**src/rtl/class_arbiter_pkg.sv**
```systemverilog
// Shared definitions for the two-class weighted arbiter: FSM states, default
// word width and the turn-handover rule used when a service turn finishes.
package class_pkg;

  localparam int DEFAULT_DATA_SIZE = 10;

  typedef enum logic [1:0] {
    IDLE   = 2'd0,
    SERVE0 = 2'd1,
    SERVE1 = 2'd2
  } arb_state_e;

  // A finished turn hands over to the other class first, otherwise keeps
  // serving the same class, otherwise parks in IDLE.
  function automatic arb_state_e turn_next(arb_state_e own, arb_state_e other,
                                           logic own_elig, logic other_elig);
    if (other_elig)
      return other;
    else if (own_elig)
      return own;
    else
      return IDLE;
  endfunction

endpackage

```
**src/rtl/class_arbiter_if.sv**
```systemverilog
// Bundle between the arbiter and its two class FIFOs plus the downstream sink.
// master = FIFO/sink environment side, slave = arbiter side.
interface class_arbiter_if #(parameter int DATA_SIZE = class_pkg::DEFAULT_DATA_SIZE);

  logic [DATA_SIZE-1:0] fifo0_data;
  logic [DATA_SIZE-1:0] fifo1_data;
  logic                 fifo0_empty;
  logic                 fifo1_empty;
  logic                 fifo0_error;
  logic                 fifo1_error;
  logic                 almost_full0;
  logic                 almost_full1;
  logic                 dest_pause;
  logic                 pop0;
  logic                 pop1;
  logic [DATA_SIZE-1:0] data_out;
  logic                 valid_out;
  logic                 grant;

  modport master (
    output fifo0_data, fifo1_data, fifo0_empty, fifo1_empty,
           fifo0_error, fifo1_error, almost_full0, almost_full1, dest_pause,
    input  pop0, pop1, data_out, valid_out, grant
  );

  modport slave (
    input  fifo0_data, fifo1_data, fifo0_empty, fifo1_empty,
           fifo0_error, fifo1_error, almost_full0, almost_full1, dest_pause,
    output pop0, pop1, data_out, valid_out, grant
  );

endinterface

```
**src/rtl/class_arbiter_credit_cnt.sv**
```systemverilog
// Per-turn credit counter: counts pops within a turn and flags the pop that
// uses the last credit of the current class weight.
module arb_credit_cnt #(
  parameter int CNT_W = 4
) (
  input  logic             clk,
  input  logic             reset,
  input  logic             inc,
  input  logic             clr,
  input  logic [CNT_W-1:0] limit,
  output logic             terminal
);

  logic [CNT_W-1:0] count_q;
  logic [CNT_W-1:0] count_d;

  // Clearing wins over incrementing so a terminal pop restarts the next turn at zero.
  always_comb begin
    count_d = count_q;
    if (clr)
      count_d = '0;
    else if (inc)
      count_d = count_q + 1'b1;
  end

  always_ff @(posedge clk) begin
    if (reset)
      count_q <= '0;
    else
      count_q <= count_d;
  end

  assign terminal = (count_q == limit - 1'b1);

endmodule

```
**src/rtl/class_arbiter.sv**
```systemverilog
// Two-class weighted round-robin FIFO arbiter with 1-cycle output latency.
// Optional urgency handover on almost-full is enabled with `define ARB_URGENT_EN.
module class_arbiter
  import class_pkg::*;
#(
  parameter int DATA_SIZE = DEFAULT_DATA_SIZE,
  parameter int W0        = 3,
  parameter int W1        = 1,
  parameter int CNT_W     = 4
) (
  input logic            clk,
  input logic            reset,
  class_arbiter_if.slave bus
);

  localparam logic [CNT_W-1:0] W0_C = CNT_W'(W0);
  localparam logic [CNT_W-1:0] W1_C = CNT_W'(W1);

  arb_state_e           state_q, state_d;
  logic                 valid_q, valid_d;
  logic                 grant_q, grant_d;
  logic                 elig0, elig1;
  logic                 urgent0, urgent1;
  logic                 pop0_c, pop1_c;
  logic                 credit_inc, credit_clr, credit_term;
  logic [CNT_W-1:0]     credit_limit;
  logic [DATA_SIZE-1:0] word_mux;

  // A zero weight makes its class permanently ineligible.
  assign elig0 = !bus.fifo0_empty && !bus.fifo0_error && (W0 != 0);
  assign elig1 = !bus.fifo1_empty && !bus.fifo1_error && (W1 != 0);

`ifdef ARB_URGENT_EN
  assign urgent0 = bus.almost_full0 && elig0;
  assign urgent1 = bus.almost_full1 && elig1;
`else
  logic unused_almost_full;
  assign unused_almost_full = bus.almost_full0 ^ bus.almost_full1;
  assign urgent0 = 1'b0;
  assign urgent1 = 1'b0;
`endif

  assign credit_limit = (state_q == SERVE1) ? W1_C : W0_C;

  arb_credit_cnt #(.CNT_W(CNT_W)) u_credit (
    .clk      (clk),
    .reset    (reset),
    .inc      (credit_inc),
    .clr      (credit_clr),
    .limit    (credit_limit),
    .terminal (credit_term)
  );

  // Only the other class's urgency ends a turn early; the pop of this cycle still happens.
  always_comb begin
    state_d    = state_q;
    pop0_c     = 1'b0;
    pop1_c     = 1'b0;
    credit_inc = 1'b0;
    credit_clr = 1'b0;
    if (!reset && !bus.dest_pause) begin
      unique case (state_q)
        IDLE: begin
          if (elig0)
            state_d = SERVE0;
          else if (elig1)
            state_d = SERVE1;
        end
        SERVE0: begin
          pop0_c     = elig0;
          credit_inc = elig0;
          if (!elig0 || credit_term || urgent1) begin
            credit_clr = 1'b1;
            state_d    = turn_next(SERVE0, SERVE1, elig0, elig1);
          end
        end
        SERVE1: begin
          pop1_c     = elig1;
          credit_inc = elig1;
          if (!elig1 || credit_term || urgent0) begin
            credit_clr = 1'b1;
            state_d    = turn_next(SERVE1, SERVE0, elig1, elig0);
          end
        end
        default: state_d = IDLE;
      endcase
    end
    valid_d = pop0_c | pop1_c;
    grant_d = pop1_c;
  end

  always_ff @(posedge clk) begin
    if (reset) begin
      state_q <= IDLE;
      valid_q <= 1'b0;
      grant_q <= 1'b0;
    end else begin
      state_q <= state_d;
      valid_q <= valid_d;
      grant_q <= grant_d;
    end
  end

  assign word_mux      = grant_q ? bus.fifo1_data : bus.fifo0_data;
  assign bus.data_out  = word_mux;
  assign bus.valid_out = valid_q;
  assign bus.grant     = grant_q;
  assign bus.pop0      = pop0_c;
  assign bus.pop1      = pop1_c;

endmodule

```
**src/flat_wrapper.sv**
```systemverilog
// flat-port wrapper written by rule: the top's interface ports become plain ports
module class_arbiter_flat import class_pkg::*;
#(
  parameter int DATA_SIZE = DEFAULT_DATA_SIZE,
  parameter int W0        = 3,
  parameter int W1        = 1,
  parameter int CNT_W     = 4
)
  (clk, reset, bus_fifo0_data, bus_fifo1_data, bus_fifo0_empty, bus_fifo1_empty, bus_fifo0_error, bus_fifo1_error, bus_almost_full0, bus_almost_full1, bus_dest_pause, bus_pop0, bus_pop1, bus_data_out, bus_valid_out, bus_grant);
  class_arbiter_if #(.DATA_SIZE(DATA_SIZE)) bus_i ();
  input logic clk;
  input logic reset;
  input wire logic [$bits(bus_i.fifo0_data)-1:0] bus_fifo0_data;
  input wire logic [$bits(bus_i.fifo1_data)-1:0] bus_fifo1_data;
  input wire logic [$bits(bus_i.fifo0_empty)-1:0] bus_fifo0_empty;
  input wire logic [$bits(bus_i.fifo1_empty)-1:0] bus_fifo1_empty;
  input wire logic [$bits(bus_i.fifo0_error)-1:0] bus_fifo0_error;
  input wire logic [$bits(bus_i.fifo1_error)-1:0] bus_fifo1_error;
  input wire logic [$bits(bus_i.almost_full0)-1:0] bus_almost_full0;
  input wire logic [$bits(bus_i.almost_full1)-1:0] bus_almost_full1;
  input wire logic [$bits(bus_i.dest_pause)-1:0] bus_dest_pause;
  output wire logic [$bits(bus_i.pop0)-1:0] bus_pop0;
  output wire logic [$bits(bus_i.pop1)-1:0] bus_pop1;
  output wire logic [$bits(bus_i.data_out)-1:0] bus_data_out;
  output wire logic [$bits(bus_i.valid_out)-1:0] bus_valid_out;
  output wire logic [$bits(bus_i.grant)-1:0] bus_grant;
  assign bus_i.fifo0_data = bus_fifo0_data;
  assign bus_i.fifo1_data = bus_fifo1_data;
  assign bus_i.fifo0_empty = bus_fifo0_empty;
  assign bus_i.fifo1_empty = bus_fifo1_empty;
  assign bus_i.fifo0_error = bus_fifo0_error;
  assign bus_i.fifo1_error = bus_fifo1_error;
  assign bus_i.almost_full0 = bus_almost_full0;
  assign bus_i.almost_full1 = bus_almost_full1;
  assign bus_i.dest_pause = bus_dest_pause;
  assign bus_pop0 = bus_i.pop0;
  assign bus_pop1 = bus_i.pop1;
  assign bus_data_out = bus_i.data_out;
  assign bus_valid_out = bus_i.valid_out;
  assign bus_grant = bus_i.grant;
  class_arbiter #(.DATA_SIZE(DATA_SIZE), .W0(W0), .W1(W1), .CNT_W(CNT_W)) u_core (.clk(clk), .reset(reset), .bus(bus_i));
endmodule
```
**config.mk**
```make
export PLATFORM = ihp-sg13g2
export DESIGN_NAME = class_arbiter_flat
export DESIGN_NICKNAME = d
export VERILOG_FILES = /design/src/rtl/class_arbiter_pkg.sv /design/src/rtl/class_arbiter_if.sv /design/src/rtl/class_arbiter_credit_cnt.sv /design/src/rtl/class_arbiter.sv /design/src/flat_wrapper.sv
export SDC_FILE = /design/constraint.sdc
export NUM_CORES = 1
export LEC_CHECK = 0
export ABC_AREA = 0
export BUFFER_PORTS_ARGS = -buffer_cell sg13g2_buf_2
export CELL_PAD_IN_SITES_DETAIL_PLACEMENT = 0
export CELL_PAD_IN_SITES_GLOBAL_PLACEMENT = 2
export CORE_MARGIN = 24
export CORE_UTILIZATION = 25
export CTS_CLUSTER_SIZE = 6
export DETAILED_ROUTE_END_ITERATION = 8
export GPL_TIMING_DRIVEN = 1
export PLACE_DENSITY_LB_ADDON = 0.3
export SLEW_MARGIN = 20
export SYNTH_ARGS = -nofsm -noshare
export SYNTH_HDL_FRONTEND = slang
export SYNTH_HIERARCHICAL = 1
export SYNTH_SLANG_ARGS = --single-unit
```
**constraint.sdc**
```tcl
create_clock -name clk -period 1.5 [get_ports clk]
set_input_delay 0.075 -clock clk [delete_from_list [all_inputs] [get_ports clk]]
set_output_delay 0.075 -clock clk [all_outputs]
set_load 0.03 [all_outputs]
```
**ihp-sg13g2_excerpts/config.mk**
```make
# From ihp-sg13g2/config.mk (excerpt)
# A value set with ?= is a default, which the design's own settings replace.
export DONT_USE_CELLS += \
sg13g2_lgcp_1 \
sg13g2_sighold \
sg13g2_slgcp_1 \
sg13g2_dfrbp_2
export CORE_MARGIN ?= 17.5
export PLACE_DENSITY ?= 0.65
export MIN_ROUTING_LAYER    ?= Metal2
export MAX_ROUTING_LAYER    ?= Metal5
```
**ihp-sg13g2_excerpts/tech.lef**
```lef
# From ihp-sg13g2/lef/sg13g2_tech.lef (excerpt)
LAYER Metal2
  TYPE ROUTING ;
  DIRECTION VERTICAL ;
  PITCH 0.48 ;
  WIDTH 0.20 ;
END Metal2
LAYER Metal3
  TYPE ROUTING ;
  DIRECTION HORIZONTAL ;
  PITCH 0.42 ;
  WIDTH 0.20 ;
END Metal3
LAYER Metal4
  TYPE ROUTING ;
  DIRECTION VERTICAL ;
  PITCH 0.48 ;
  WIDTH 0.20 ;
END Metal4
LAYER Metal5
  TYPE ROUTING ;
  DIRECTION HORIZONTAL ;
  PITCH 0.42 ;
  WIDTH 0.20 ;
END Metal5
# From ihp-sg13g2/lef/sg13g2_stdcell.lef (excerpt)
SITE CoreSite
  CLASS CORE ;
  SIZE 0.48 BY 3.78 ;
END CoreSite
```
**ihp-sg13g2_excerpts/setRC.tcl**
```tcl
# From ihp-sg13g2/setRC.tcl (excerpt)
# Resistance in kohm and capacitance in pF, per um of wire. Final timing uses extracted values instead.
set_layer_rc -layer Metal2 -resistance 2.53519E-03 -capacitance 1.69121E-04
set_layer_rc -layer Metal3 -resistance 1.54329E-03 -capacitance 1.82832E-04
set_layer_rc -layer Metal4 -resistance 6.31424E-04 -capacitance 1.66454E-04
set_layer_rc -layer Metal5 -resistance 6.84051E-04 -capacitance 8.57431E-05
set_wire_rc -signal -resistance 2.07259E-03 -capacitance 1.73072E-04
set_wire_rc -clock -resistance 2.48603E-03 -capacitance 1.44812E-04
```
**ihp-sg13g2_excerpts/cells.lib**
```liberty
/* Excerpt of the cell library that the flow read, with its values unchanged. Cells: for some kinds
   of gate, the type with the most total area after synthesis (run 1). Some cells of the worst setup
   path after layout (run 1) are included. Some of that path's arcs have their delay table, with
   only the index points near the path's slews and loads. Of an arc's conditions, only those that
   set its delay on the path are kept. The other tables are samples, cut to their first index
   points. Everything else is left out. */
/* ihp-sg13g2/lib/sg13g2_stdcell_typ_1p20V_25C.lib */
library (sg13g2_stdcell_typ_1p20V_25C) {
  delay_model : table_lookup;
  capacitive_load_unit (1,pf);
  leakage_power_unit : "1pW";
  time_unit : "1ns";
  voltage_unit : "1V";
  input_threshold_pct_fall : 50;
  input_threshold_pct_rise : 50;
  nom_temperature : 25;
  nom_voltage : 1.2;
  output_threshold_pct_fall : 50;
  output_threshold_pct_rise : 50;
  slew_lower_threshold_pct_fall : 20;
  slew_lower_threshold_pct_rise : 20;
  slew_upper_threshold_pct_fall : 80;
  slew_upper_threshold_pct_rise : 80;
  operating_conditions (sg13g2_stdcell_typ_1p20V_25C) {
    process : 1;
    temperature : 25;
    voltage : 1.2;
  }
  power_lut_template (POWER_7x7ds1) {
    variable_1 : input_transition_time;
    variable_2 : total_output_net_capacitance;
  }
  lu_table_template (TIMING_DELAY_7x7ds1) {
    variable_1 : input_net_transition;
    variable_2 : total_output_net_capacitance;
  }
  power_lut_template (passive_POWER_7x1ds1) {
    variable_1 : input_transition_time;
  }
  cell (sg13g2_a22oi_1) {
    area : 10.8486;
    pin (Y) {
      direction : "output";
      function : "!((A1*A2)+(B1*B2))";
      timing () {
        related_pin : "B2";
        timing_sense : negative_unate;
        timing_type : combinational;
        when : "(A1 * !A2)";
        cell_fall (TIMING_DELAY_7x7ds1) {
          index_1 ("0.0186, 0.0966, 0.174");
          index_2 ("0.001, 0.0234");
          values ( \
            "0.0346027, 0.128508", \
            "0.0598503, 0.170419", \
            "0.0741788, 0.206527" \
          );
        }
      }
    }
    pin (A1) {
      direction : "input";
      capacitance : 0.00310361;
      rise_capacitance : 0.00308057;
      fall_capacitance : 0.00312665;
    }
    pin (A2) {
      direction : "input";
      capacitance : 0.00309569;
      rise_capacitance : 0.00314706;
      fall_capacitance : 0.00304433;
    }
    pin (B1) {
      direction : "input";
      capacitance : 0.00303787;
      rise_capacitance : 0.00317505;
      fall_capacitance : 0.0029007;
    }
    pin (B2) {
      direction : "input";
      capacitance : 0.00301539;
      rise_capacitance : 0.00307879;
      fall_capacitance : 0.002952;
    }
  }
  cell (sg13g2_buf_1) {
    area : 7.2576;
    pin (X) {
      direction : "output";
      function : "A";
      timing () {
        related_pin : "A";
        timing_sense : positive_unate;
        timing_type : combinational;
        cell_rise (TIMING_DELAY_7x7ds1) {
          index_1 ("0.0966, 0.174");
          index_2 ("0.001, 0.0234");
          values ( \
            "0.0829743, 0.149228", \
            "0.103788, 0.170779" \
          );
        }
      }
    }
    pin (A) {
      direction : "input";
      capacitance : 0.00226339;
      rise_capacitance : 0.00229273;
      fall_capacitance : 0.00223405;
    }
  }
  cell (sg13g2_dfrbpq_1) {
    area : 48.9888;
    cell_leakage_power : 510.516;
    pin (Q) {
      direction : "output";
      function : "IQ";
    }
    pin (CLK) {
      direction : "input";
      capacitance : 0.00276968;
      rise_capacitance : 0.00296935;
      fall_capacitance : 0.00253673;
      internal_power () {
        rise_power (passive_POWER_7x1ds1) {
          index_1 ("0.0186, 0.0966");
          values ( \
            "0.0110468, 0.0106605" \
          );
        }
      }
    }
    pin (D) {
      direction : "input";
      capacitance : 0.00141962;
      rise_capacitance : 0.00140953;
      fall_capacitance : 0.00142972;
    }
    pin (RESET_B) {
      direction : "input";
      capacitance : 0.00508666;
      rise_capacitance : 0.00509659;
      fall_capacitance : 0.00507838;
    }
    ff (IQ,IQN) {
      clear : "RESET_B'";
      clocked_on : "CLK";
      next_state : "D";
    }
  }
  cell (sg13g2_inv_2) {
    area : 7.2576;
    pin (Y) {
      direction : "output";
      function : "!(A)";
      timing () {
        related_pin : "A";
        timing_sense : negative_unate;
        timing_type : combinational;
        cell_rise (TIMING_DELAY_7x7ds1) {
          index_1 ("0.0186, 0.0966, 0.174");
          index_2 ("0.001, 0.0468, 0.078");
          values ( \
            "0.0178818, 0.0843021, 0.127549", \
            "0.0336635, 0.126716, 0.171697", \
            "0.0413265, 0.160105, 0.210484" \
          );
        }
      }
    }
    pin (A) {
      direction : "input";
      capacitance : 0.00567488;
      rise_capacitance : 0.0057764;
      fall_capacitance : 0.00557335;
    }
  }
  cell (sg13g2_mux2_1) {
    area : 18.144;
    cell_leakage_power : 246.339;
    pin (X) {
      direction : "output";
      function : "(!S*A0)+(S*A1)";
      internal_power () {
        related_pin : "S";
        rise_power (POWER_7x7ds1) {
          index_1 ("0.0186, 0.0966, 0.174");
          index_2 ("0.001, 0.0234, 0.039");
          values ( \
            "0.00907677, 0.00945737, 0.00948487", \
            "0.00898543, 0.00934673, 0.00940513", \
            "0.00895423, 0.00924473, 0.00930633" \
          );
        }
      }
    }
    pin (A0) {
      direction : "input";
      capacitance : 0.00278055;
      rise_capacitance : 0.00282301;
      fall_capacitance : 0.00273808;
    }
    pin (A1) {
      direction : "input";
      capacitance : 0.00288461;
      rise_capacitance : 0.0029269;
      fall_capacitance : 0.00284232;
    }
    pin (S) {
      direction : "input";
      capacitance : 0.00505031;
      rise_capacitance : 0.00509659;
      fall_capacitance : 0.00500403;
    }
  }
  cell (sg13g2_nor3_1) {
    area : 9.072;
    cell_leakage_power : 95.0841;
    pin (Y) {
      direction : "output";
      function : "!(A+B+C)";
    }
    pin (A) {
      direction : "input";
      capacitance : 0.00301098;
      rise_capacitance : 0.00297013;
      fall_capacitance : 0.00305182;
    }
    pin (B) {
      direction : "input";
      capacitance : 0.00302226;
      rise_capacitance : 0.00301265;
      fall_capacitance : 0.00303188;
    }
    pin (C) {
      direction : "input";
      capacitance : 0.00289876;
      rise_capacitance : 0.00297618;
      fall_capacitance : 0.00282134;
    }
  }
  cell (sg13g2_o21ai_1) {
    area : 9.072;
    pin (Y) {
      direction : "output";
      function : "!((A1+A2)*B1)";
      timing () {
        related_pin : "A2";
        timing_sense : negative_unate;
        timing_type : combinational;
        cell_rise (TIMING_DELAY_7x7ds1) {
          index_1 ("0.0186, 0.0966");
          index_2 ("0.001, 0.0234, 0.039");
          values ( \
            "0.0584838, 0.216364, 0.323736", \
            "0.0878974, 0.251992, 0.359716" \
          );
        }
      }
    }
    pin (A1) {
      direction : "input";
      capacitance : 0.00337155;
      rise_capacitance : 0.00346418;
      fall_capacitance : 0.00327892;
    }
    pin (A2) {
      direction : "input";
      capacitance : 0.0033406;
      rise_capacitance : 0.00352754;
      fall_capacitance : 0.00315366;
    }
    pin (B1) {
      direction : "input";
      capacitance : 0.00320963;
      rise_capacitance : 0.00329962;
      fall_capacitance : 0.00311964;
    }
  }
  cell (sg13g2_xor2_1) {
    area : 14.5152;
    cell_leakage_power : 184.817;
    pin (X) {
      direction : "output";
      function : "(A^B)";
    }
    pin (A) {
      direction : "input";
      capacitance : 0.00574527;
      rise_capacitance : 0.00581365;
      fall_capacitance : 0.00567688;
    }
    pin (B) {
      direction : "input";
      capacitance : 0.00513561;
      rise_capacitance : 0.00521677;
      fall_capacitance : 0.00505445;
    }
  }
}
```
The excerpt's cells in the synthesized netlist (run 1)
{"cell": "dfrbpq_1", "count": 8, "total_area_um2": 391.9}
{"cell": "mux2_1", "count": 11, "total_area_um2": 199.6}
{"cell": "nor3_1", "count": 9, "total_area_um2": 81.6}
{"cell": "xor2_1", "count": 4, "total_area_um2": 58.1}
{"cell": "a22oi_1", "count": 2, "total_area_um2": 21.7}
{"cell": "o21ai_1", "count": 2, "total_area_um2": 18.1}
{"cell": "inv_2", "count": 1, "total_area_um2": 7.3}
{"cell": "types not in the excerpt (17)", "count": 39, "total_area_um2": 370.1}
{"cell": "all cells", "count": 76, "total_area_um2": 1148.4}

Slew, load and delay along the final worst setup path (run 1)
Loads are pin plus wire capacitance. Wire resistance can move a delay away from a plain table lookup.
{"block": "layout_launch", "kind": "register -> register", "launch_clk_at_ns": 0.1526}
{"cell": "dfrbpq_1", "pins": "CLK to Q", "edges": "rise to fall", "input_wire_delay_ns": 0.0000, "in_slew_ns": 0.0504, "fanout": 2, "output_load_pF": 0.0084, "cell_delay_ns": 0.1878}
{"cell": "inv_2", "pins": "A to Y", "edges": "fall to rise", "input_wire_delay_ns": 0.0001, "in_slew_ns": 0.0347, "fanout": 4, "output_load_pF": 0.0181, "cell_delay_ns": 0.0479}
{"cell": "nand2_1", "pins": "B to Y", "edges": "rise to fall", "input_wire_delay_ns": 0.0002, "in_slew_ns": 0.0452, "fanout": 3, "output_load_pF": 0.0122, "cell_delay_ns": 0.0922}
{"cell": "nor2b_1", "pins": "B_N to Y", "edges": "fall to fall", "input_wire_delay_ns": 0.0002, "in_slew_ns": 0.0809, "fanout": 2, "output_load_pF": 0.0077, "cell_delay_ns": 0.1020}
{"cell": "nor3_1", "pins": "B to Y", "edges": "fall to rise", "input_wire_delay_ns": 0.0001, "in_slew_ns": 0.0438, "fanout": 1, "output_load_pF": 0.0041, "cell_delay_ns": 0.1071}
{"cell": "a22oi_1", "pins": "B2 to Y", "edges": "rise to fall", "input_wire_delay_ns": 0.0000, "in_slew_ns": 0.0909, "fanout": 1, "output_load_pF": 0.0083, "cell_delay_ns": 0.0935}
{"cell": "nor2_2", "pins": "B to Y", "edges": "fall to rise", "input_wire_delay_ns": 0.0001, "in_slew_ns": 0.0808, "fanout": 3, "output_load_pF": 0.0190, "cell_delay_ns": 0.1105}
{"cell": "buf_1", "pins": "A to X", "edges": "rise to rise", "input_wire_delay_ns": 0.0004, "in_slew_ns": 0.1008, "fanout": 3, "output_load_pF": 0.0111, "cell_delay_ns": 0.1138}
{"cell": "inv_1", "pins": "A to Y", "edges": "rise to fall", "input_wire_delay_ns": 0.0001, "in_slew_ns": 0.0552, "fanout": 1, "output_load_pF": 0.0037, "cell_delay_ns": 0.0369}
{"cell": "o21ai_1", "pins": "A2 to Y", "edges": "fall to rise", "input_wire_delay_ns": 0.0000, "in_slew_ns": 0.0243, "fanout": 1, "output_load_pF": 0.0045, "cell_delay_ns": 0.0853}
{"cell": "a22oi_1", "pins": "B1 to Y", "edges": "rise to fall", "input_wire_delay_ns": 0.0000, "in_slew_ns": 0.0800, "fanout": 1, "output_load_pF": 0.0048, "cell_delay_ns": 0.0768}
{"cell": "a21oi_1", "pins": "A2 to Y", "edges": "fall to rise", "input_wire_delay_ns": 0.0000, "in_slew_ns": 0.0717, "fanout": 1, "output_load_pF": 0.0034, "cell_delay_ns": 0.0887}
{"block": "layout_capture", "arrival_ns": 1.2962, "required_ns": 1.5309, "setup_slack_ns": 0.2347}

==> metrics.md, run 1 <==
| Metric | Value |
|---|---|
| Post-synthesis cell type count | `24` |
| Vias in the first global route | `669` |
| Hpwl dp | `about 2.6 mm` |
| FF/Latch Area | `391.9 µm²` |
| Yosys reg bits | `8` |
| CP Capture Point | `u_core/state_q[1]$_SDFFE_PP0P_` |
| Grt total ovfl | `0` |
| Leakage | `0.1733 µW` |
| Post-synth top area cell | `dfrbpq_1` |
| # diodes | `0` |
| Crit Reg-Reg Endpoint | `u_core/state_q[1]$_SDFFE_PP0P_` |
| Metal4 Routed Length | `0 µm` |
| Max-fanout violation count | `0` |
| First-pass GRT wire length | `4.377 mm` |
| Pre-CTS setup slack | `171.0 ps` |
| Net count, final | `164` |
| Cts-stage hold buffer count | `0` |
| DR vias | `663` |
| Final Max Tran Viols | `0` |
| Die height | `about 120 µm` |
| Metal3 wire len | `1.666 mm` |
| Outcome | `completed` |
| # Taps | `0` |
| Clock Sinks | `8` |
| CP Launch Type | `register` |
| Dpl cells | `130` |
| Top Ports | `43` |
| Worst-path clk slew | `50 ps` |
| Area of the multi-input gates | `707.6 µm²` |
| Max_slew headroom | `91.92%` |
| Most frequent cells in the layout | `43 x buf_2, 11 x mux2_1, 11 x tiehi` |
| Clock root buffer | `buf_2` |
| Postcts setup bufs | `0` |
| CTS tree | `done` |
| CTS Buffer Depth | `2` |
| Peak VDD IR | `around 2.3 mV` |
| Final TNS setup | `0 ps` |
| DIE WIDTH | `115.8 µm` |
| Worst-Margin Slew | `202.7 ps` |
| Mapped Cells | `76` |
| Initial DRC count | `36` |
| CTS resizes | `0` |
| Die area | `approximately 0.013 mm²` |
| Share of layout cells above drive strength 1 | `36.84%` |
| Largest net degree at the start of global routing | `9` |
| FP Rows | `17` |
| Fin cells | `133` |
| Initial core utilization | `26.41%` |
| Mean post-synth cell area | `around 15 µm²` |
| Path category of the worst min-delay check | `in2reg` |
| Final Cycle Share | `a little over four fifths` |
| Pre-Repair DR Iteration Count | `4` |
| Sequential share of the synthesized area | `about a third` |
| RSZ-0062 raised after global routing | `false` |
| Yosys warnings | `5` |
| Worst EP arrival | `1300 ps` |
| Tmin final | `between 1000 and 1500 ps` |
| Crit end category | `register` |
| All-Layer GR Usage | `3.025%` |
| WL final | `2.958 mm` |
| CP Launch Point | `u_core/state_q[0]$_SDFFE_PP0P_` |
| Crit Path Category | `reg2reg` |
| Mapped Area | `around 0.0011 mm²` |
| Gp weighted congestion | `0.6039` |
| PwrDens | `around 280 mW/mm²` |
| Top-area cell type share of the netlist area | `34.13%` |
| Max cap viols | `0` |
| Final-report hold violation count | `0` |
| Final ANT Viol Nets | `0` |
| Core box area | `approximately 0.0043 mm²` |
| Endpoints failing setup | `0` |
| Top post-synthesis cells by area | `dfrbpq_1 34%, mux2_1 17%, nor3_1 7.1%, xor2_1 5.1%, nor2_1 4.4%` |
| Drt drc | `0` |
| Final worst setup slack | `234.7 ps` |
| Req. time, crit path | `1530 ps` |
| R2R Setup Slk | `230 ps` |
| P&R area growth vs syn | `43.29%` |
| CP Max Fanout | `4` |
| CTS Buf Count | `3` |
| Worst-case clock skew | `0.2574 ps` |
| Power Total | `460.4 µW` |
| Wl on Metal2 | `roughly 1.3 mm` |
| Fmax achieved | `790.3 MHz` |
| Avg Vias per Cell | `4.985` |
| H-tree level count | `1` |
| Fill count | `296` |
| Mean routed wirelength per cell | `roughly 22 µm` |
| RR Startpoint | `u_core/state_q[0]$_SDFFE_PP0P_` |
| R2R depth | `11` |
| Worst skew pair latency | `150 ps` |
| Commonest non-fill, non-tap cell in the layout | `buf_2` |
| Port Buf Inserts | `40` |
| Initial antenna violation count | `0` |
## cell families after synthesis
family,synth area share (%)
AOI/OAI and AO/OA,8.525
xor gates and xnor gates,8.847
buffers and inverters,3.634
DFF,34.13
muxes,17.38
other,1.896
and+or+nand+nor,25.59
## layer usage
metal | share of wire (%) | GRT usage (%) | vias up
Metal4 | 0 | 0 | 0
Metal2 | 44 | 6.017 | 293
Metal5 | 0 | 0 | -
Metal3 | 56 | 6.030 | 0
Metal1 | - | - | 370
## synth_stat cells
master / n
mux2_1: 11
nor3_1: 9
dfrbpq_1: 8
nor2_1: 7
a21oi_1: 5
nor2b_1: 4
xor2_1: 4
nand2_1: 3
nand3_1: 3
xnor2_1: 3
a22oi_1: 2
inv_1: 2
nand4_1: 2
o21ai_1: 2
tiehi: 2
a21o_1: 1
buf_2: 1
buf_4: 1
inv_2: 1
nand3b_1: 1
nor2_2: 1
nor4_2: 1
or2_1: 1
tielo: 1
## where the power goes
| part | total, µW | switching (µW) | internal, µW |
|---|---|---|---|
| Sequential | 291 | 0.783 | 290 |
| Combinational | 82.2 | 42.9 | 39.2 |
| Clock | 87.5 | 47.7 | 39.6 |
## how the worst min path moves through the flow
stage                     cells past startpoint  slack, ps  start                        endpoint
after floorplan                               1        130  reset  u_core/state_q[0]$_SDFFE_PP0P_
after global placement                        2        250  reset  u_core/state_q[0]$_SDFFE_PP0P_
after detailed placement                      2        260  reset  u_core/state_q[1]$_SDFFE_PP0P_
after CTS                                     2         80  reset  u_core/state_q[1]$_SDFFE_PP0P_
after global routing                          2        100  reset  u_core/state_q[0]$_SDFFE_PP0P_
final                                         2         90  reset  u_core/state_q[0]$_SDFFE_PP0P_
## layout make-up
type | instances | share of cell area, %
Sequential cell | 8 | 23.81
Clock buffer | 3 | 1.654
Inverter | 3 | 1.103
Tie cell | 14 | 6.174
Multi-Input combinational cell | 60 | 43.00
Timing Repair Buffer | 45 | 24.26
## state kept, by name, summed over array words and instances (netlist names)
signal / flops
u_core/u_credit/count_q: 4
u_core/state_q: 2
u_core/bus.grant: 1
u_core/bus.valid_out: 1
## critical path: stages, from the launching register on
cell	delay, ps
dfrbpq_1	190
inv_2	50
nand2_1	90
nor2b_1	100
nor3_1	110
a22oi_1	90
nor2_2	110
buf_1	110
inv_1	40
o21ai_1	90
a22oi_1	80
a21oi_1	90
## through the flow
stage	hold WS, ps	util (%)	cell area [µm²]
6_report	88.00	37.84	1646
5_1_grt	99.30	37.84	1646
4_1_cts	84.16	37.51	1631
3_5_place_dp	255.5	36.88	1604
3_3_place_gp	250.9	36.88	1604
2_1_floorplan	127.7	-	1228
Note: power is estimated with default switching activity, not from simulation.
==> inputs of run 2 (changes only) <==
ABC_AREA = 1   (was 0)
CORE_UTILIZATION = 23   (was 25)
clock period = 1.1 ns   (was 1.5 ns; I/O delays follow)
==> metrics.md, run 2 <==
| Metric | Value |
|---|---|
| Outcome | `complete, but fails checks` |
| Sequential share of the synthesized area | `between 30 and 40%` |
| Top post-synthesis cells by area | `dfrbpq_1 30%, mux2_1 14%, nand2_1 9.0%, nor2_1 7.3%, xnor2_1 5.6%` |
| Fin cells | `167` |
| Mapped Cells | `100` |
| Top Ports | `43` |
| P&R area growth vs syn | `50.70%` |
| Hpwl dp | `2.955 mm` |
| DR vias | `751` |
| # Taps | `0` |
| CTS Buf Count | `3` |
| Failing checks | `setup timing` |
| Final ANT Viol Nets | `0` |
| R2R Setup Slk | `-6 ps` |
| Cts-stage hold buffer count | `0` |
| Number of flip-flops in the largest register | `4` |
| Wl on Metal2 | `~1.5 mm` |
| Mean post-synth cell area | `12.88 µm²` |
| Metal4 Routed Length | `0 µm` |
| Top-area cell type share of the netlist area | `30.42%` |
| Avg Vias per Cell | `~4.5` |
| Final worst setup slack | `-5.599 ps` |
| Endpoints failing setup | `4` |
| Core box area | `0.005343 mm²` |
| Peak VDD IR | `roughly 2.8 mV` |
| Commonest non-fill, non-tap cell in the layout | `buf_2` |
| Die area | `between 0.015 and 0.02 mm²` |
| Net count, final | `197` |
| Worst-path clk slew | `40 ps` |
| Pre-Repair DR Iteration Count | `3` |
| DIE WIDTH | `between 100 and 150 µm` |
| Dpl cells | `161` |
| Worst EP arrival | `~1200 ps` |
| Count leader, synth | `nand2_1` |
| PwrDens | `approximately 400 mW/mm²` |
| Final Max Tran Viols | `0` |
| Crit end category | `register` |
| Mapped Area | `0.001288 mm²` |
| Post-layout util | `36.33%` |
| Tmin final | `1106 ps` |
| Mean routed wirelength per cell | `19.55 µm` |
| Most frequent cells in the layout | `42 x buf_2, 12 x buf_1, 12 x nand2_1` |
| CP Launch Type | `register` |
| Leakage | `0.2184 µW` |
| Yosys reg bits | `8` |
| Clock Sinks | `8` |
| Req. time, crit path | `around 1100 ps` |
| Grt total ovfl | `0` |
| Post-synth top area cell | `dfrbpq_1` |
| All-Layer GR Usage | `under 10%` |
| CTS tree | `done` |
| Largest regs | `u_core/u_credit/count_q x4, u_core/state_q x2` |
| Final-report hold violation count | `0` |
| Max-fanout violation count | `0` |
| Metal3 wire len | `~1.8 mm` |
| H-tree level count | `1` |
| Vias in the first global route | `784` |
| Initial antenna violation count | `0` |
| Leading post-synthesis cells by instance count | `16 x nand2_1, 13 x nor2_1, 11 x inv_1` |
| WL final | `3.265 mm` |
| Max_slew headroom | `94.51%` |
| Initial DRC count | `42` |
| # diodes | `0` |
| First-pass GRT wire length | `5.097 mm` |
| Gp weighted congestion | `0.5797` |
| CTS Buffer Depth | `2` |
| Max cap viols | `0` |
| CP Max Fanout | `4` |
| Final TNS setup | `-19.56 ps` |
| Biggest register | `u_core/u_credit/count_q` |
| Path category of the worst min-delay check | `in2reg` |
| Initial core utilization | `24.11%` |
| Drt drc | `0` |
| Fmax achieved | `~900 MHz` |
| Die height | `122.8 µm` |
| FP Rows | `19` |
| Port Buf Inserts | `40` |
| Largest net degree at the start of global routing | `9` |
| Yosys warnings | `5` |
| Final Cycle Share | `100.5%` |
| Worst-Margin Slew | `137.6 ps` |
| Synth Flop Type | `dfrbpq_1` |
| Share of layout cells above drive strength 1 | `44.91%` |
| Fill count | `370` |
| Crit Path Category | `reg2reg` |
| Worst skew pair latency | `between 150 and 200 ps` |
| Clock root buffer | `buf_4` |
| Worst-case clock skew | `1.092 ps` |
| RSZ-0062 raised after global routing | `true` |
| Hold slack | `~97 ps` |
| Post-synthesis cell type count | `24` |
-- run 2: cell type report --
| cell class | instances | area [µm²] | area share (%) |
|---|---|---|---|
| multi-input cells | 75 | 849.1 | 43.74 |
| repair buffers | 53 | 460.9 | 23.74 |
| clock buffers | 4 | 50.80 | 2.617 |
| tie cells | 14 | 101.6 | 5.234 |
| flip-flops and latches | 8 | 393.7 | 20.28 |
| inverters | 13 | 85.28 | 4.393 |
-- run 2: timing repair --
action | in CTS | in global routing
pin swaps | 3 | 3
endpoints found under the setup margin | 4 | 6
resized for setup | 1 | 10
setup buffers | 1 | 1
-- run 2: path summary, 6_finish.rpt --
check                                          start                                 endpoint  depth (start not counted)
max                   u_core/state_q[1]$_SDFFE_PP0P_  u_core/u_credit/count_q[2]$_SDFFE_PP0P_                         13
min                                            reset           u_core/state_q[0]$_SDFFE_PP0P_                          4
max reg2reg           u_core/state_q[1]$_SDFFE_PP0P_  u_core/u_credit/count_q[2]$_SDFFE_PP0P_                         13
min reg2reg  u_core/u_credit/count_q[3]$_SDFFE_PP0P_  u_core/u_credit/count_q[3]$_SDFFE_PP0P_                          2
-- run 2: report_power, final --
part	switching, µW	internal (µW)
logic	90.3	80.5
registers	2.78	403
clock network	70.4	110
-- run 2: metrics by stage --
step                      worst slack, ps  instance area [µm²]  power (µW)
after floorplan                     8.516                 1392       504.0
after global placement             -43.27                 1829       569.3
after detailed placement           -58.69                 1829       570.8
after CTS                          -58.81                 1894       754.4
after global routing               -112.2                 1941       794.7
final                              -5.599                 1941       756.6
-- run 2: cell families after synthesis --
logic type                Yosys count  synth area share (%)
DFF                                 8                 30.42
buffers and inverters              14                 6.761
other                               3                 1.690
AOI/OAI and AO/OA                   8                 6.056
muxes                              10                 14.08
xor gates and xnor gates            6                 6.761
and+or+nand+nor                    51                 34.23
-- run 2: worst max-delay path: stages (launching register included) --
cell and delay [ps]:
dfrbpq_2 200, inv_4 30, nor2_2 60, inv_2 40, xnor2_1 90, nand2_1 50, nand2_2 50, nand2_2 40
nor2_2 40, o21ai_1 120, a21oi_2 90, nor2_2 80, inv_4 50, nor3_2 60
-- run 2: per-layer routing --
layer / share of wire [%] / GRT usage [%]
Metal3: 55 / 6.014
Metal2: 45 / 5.950
Metal5: 0 / 0
Metal4: 0 / 0
==> inputs of run 3 (changes only) <==
CORE_UTILIZATION = 28   (was 23)
clock period = 1.37 ns   (was 1.1 ns; I/O delays follow)
==> metrics.md, run 3 (synthesis gave the netlist of run 2 again) <==
| Metric | Value |
|---|---|
| Largest regs | `u_core/u_credit/count_q x4, u_core/state_q x2` |
| CTS resizes | `0` |
| FP Rows | `17` |
| Max cap viols | `0` |
| Top Family by Delay on Critical Path | `simple AND/OR/NAND/NOR gates` |
| Pre-CTS setup slack | `107.4 ps` |
| Largest net degree at the start of global routing | `9` |
| Worst-path clk slew | `50 ps` |
| Commonest non-fill, non-tap cell in the layout | `buf_2` |
| WL final | `3.161 mm` |
| Number of flip-flops in the largest register | `4` |
| Post-layout util | `41.43%` |
| Req. time, crit path | `1400 ps` |
| Metal4 Routed Length | `2 µm` |
| Final TNS setup | `0 ps` |
| CP Max Fanout | `4` |
| Outcome | `completed` |
| Power Total | `542.4 µW` |
| PwrDens | `301.1 mW/mm²` |
| RSZ-0062 raised after global routing | `false` |
| Gp weighted congestion | `0.6440` |
| Initial core utilization | `29.62%` |
| P&R area growth vs syn | `39.86%` |
| Final Cycle Share | `87.24%` |
| CTS Buffer Depth | `2` |
| Initial DRC count | `26` |
| Wl on Metal2 | `1.437 mm` |
| Clock Sinks | `8` |
| Port Buf Inserts | `40` |
| Mean routed wirelength per cell | `20.01 µm` |
| Final Max Tran Viols | `0` |
| Final-report hold violation count | `0` |
| # diodes | `0` |
| Share of layout cells above drive strength 1 | `approximately two fifths` |
| Grt total ovfl | `0` |
| Critical Path Most Common Cell | `nand2_1` |
| Max-fanout violation count | `0` |
| Die area | `about 0.013 mm²` |
| Path category of the worst min-delay check | `in2reg` |
| Most frequent cells in the layout | `43 x buf_2, 16 x nand2_1, 12 x nor2_1` |
| Avg Vias per Cell | `4.639` |
| DR vias | `733` |
| Cts-stage hold buffer count | `0` |
| Die height | `115.8 µm` |
| Endpoints failing setup | `0` |
| Tmin final | `approximately 1200 ps` |
| Max_slew headroom | `91.79%` |
| Worst EP arrival | `1220 ps` |
| Cell area after layout | `0.001802 mm²` |
| Hpwl dp | `approximately 2.9 mm` |
| Worst-Margin Slew | `205.9 ps` |
| Final ANT Viol Nets | `0` |
| Leakage | `0.1658 µW` |
| Critical path's slowest cell | `dfrbpq_2` |
| Crit Path Category | `reg2reg` |
| CTS Buf Count | `3` |
| Biggest register | `u_core/u_credit/count_q` |
| Metal3 wire len | `1.721 mm` |
| Net count, final | `189` |
| Postcts setup bufs | `0` |
| DIE WIDTH | `115.8 µm` |
| CTS tree | `done` |
| Worst path bufs/invs | `3` |
| Crit end category | `register` |
| Worst path cell trace | `inv_4, nor2_2, inv_2, xnor2_1, nand2_1, nand2_1, nand2_1, nor2_2, o21ai_1, a21oi_1, nor2_1, inv_2, nor3_1` |
| Fmax achieved | `836.7 MHz` |
| Worst-case clock skew | `1.807 ps` |
| Initial antenna violation count | `0` |
| Clock root buffer | `buf_2` |
| H-tree level count | `1` |
| Core box area | `0.004349 mm²` |
| All-Layer GR Usage | `3.196%` |
| DP Area | `roughly 0.0018 mm²` |
| # Taps | `0` |
| Top Ports | `43` |
| Pre-Repair DR Iteration Count | `3` |
| Worst skew pair latency | `roughly 150 ps` |
| Crit-path max cell delay | `200 ps` |
| Drt drc | `0` |
| First-pass GRT wire length | `4.737 mm` |
| Vias in the first global route | `approximately 750` |
| CP Launch Type | `register` |
| Final worst setup slack | `between 150 and 200 ps` |
| Peak VDD IR | `between 1 and 1.5 mV` |
==> run 3: cell types whose count changed in the layout (fill, tap and decap cells not counted), sizes merged <==
| cell | delta |
|---|---|
| buf | -9 |
==> run 3: area by class of cell <==
cell class | instances | area, µm²
fillers | 288 | 2547
multi-input cells | 75 | 798.3
repair buffers | 45 | 399.2
flip-flops and latches | 8 | 393.7
tie cells | 14 | 101.6
inverters | 13 | 81.65
clock buffers | 3 | 27.22
==> run 3: path summary, 6_finish.rpt <==
path,start,to,slack [ps],cells past startpoint
min reg2reg,u_core/u_credit/count_q[2]$_SDFFE_PP0P_,u_core/u_credit/count_q[2]$_SDFFE_PP0P_,340,2
min,reset,u_core/state_q[0]$_SDFFE_PP0P_,130,4
max,u_core/state_q[1]$_SDFFE_PP0P_,u_core/u_credit/count_q[2]$_SDFFE_PP0P_,170,13
max reg2reg,u_core/state_q[1]$_SDFFE_PP0P_,u_core/u_credit/count_q[2]$_SDFFE_PP0P_,170,13
==> run 3: worst min-delay path, stage by stage <==
cell and delay, ps:
buf_2 70, inv_1 40, nand2_1 40, nor2b_1 30
==> run 3: power breakdown <==
part	switching, µW	internal (µW)
combinational	68.0	58.5
clock	47.6	43.2
sequential	2.47	322
==> run 3: layer usage <==
metal | share of wire, % | global-route usage [%]
Metal4 | 0.063 | 0
Metal3 | 54 | 6.474
Metal5 | 0 | 0
Metal2 | 45 | 6.222
==> run 3: per-stage QoR <==
stage          hold WS [ps]  std cells
3_3_place_gp          280.4        155
6_report              125.7        158
5_1_grt               126.1        158
2_1_floorplan         187.8        111
3_5_place_dp          288.1        155
4_1_cts               118.6        158
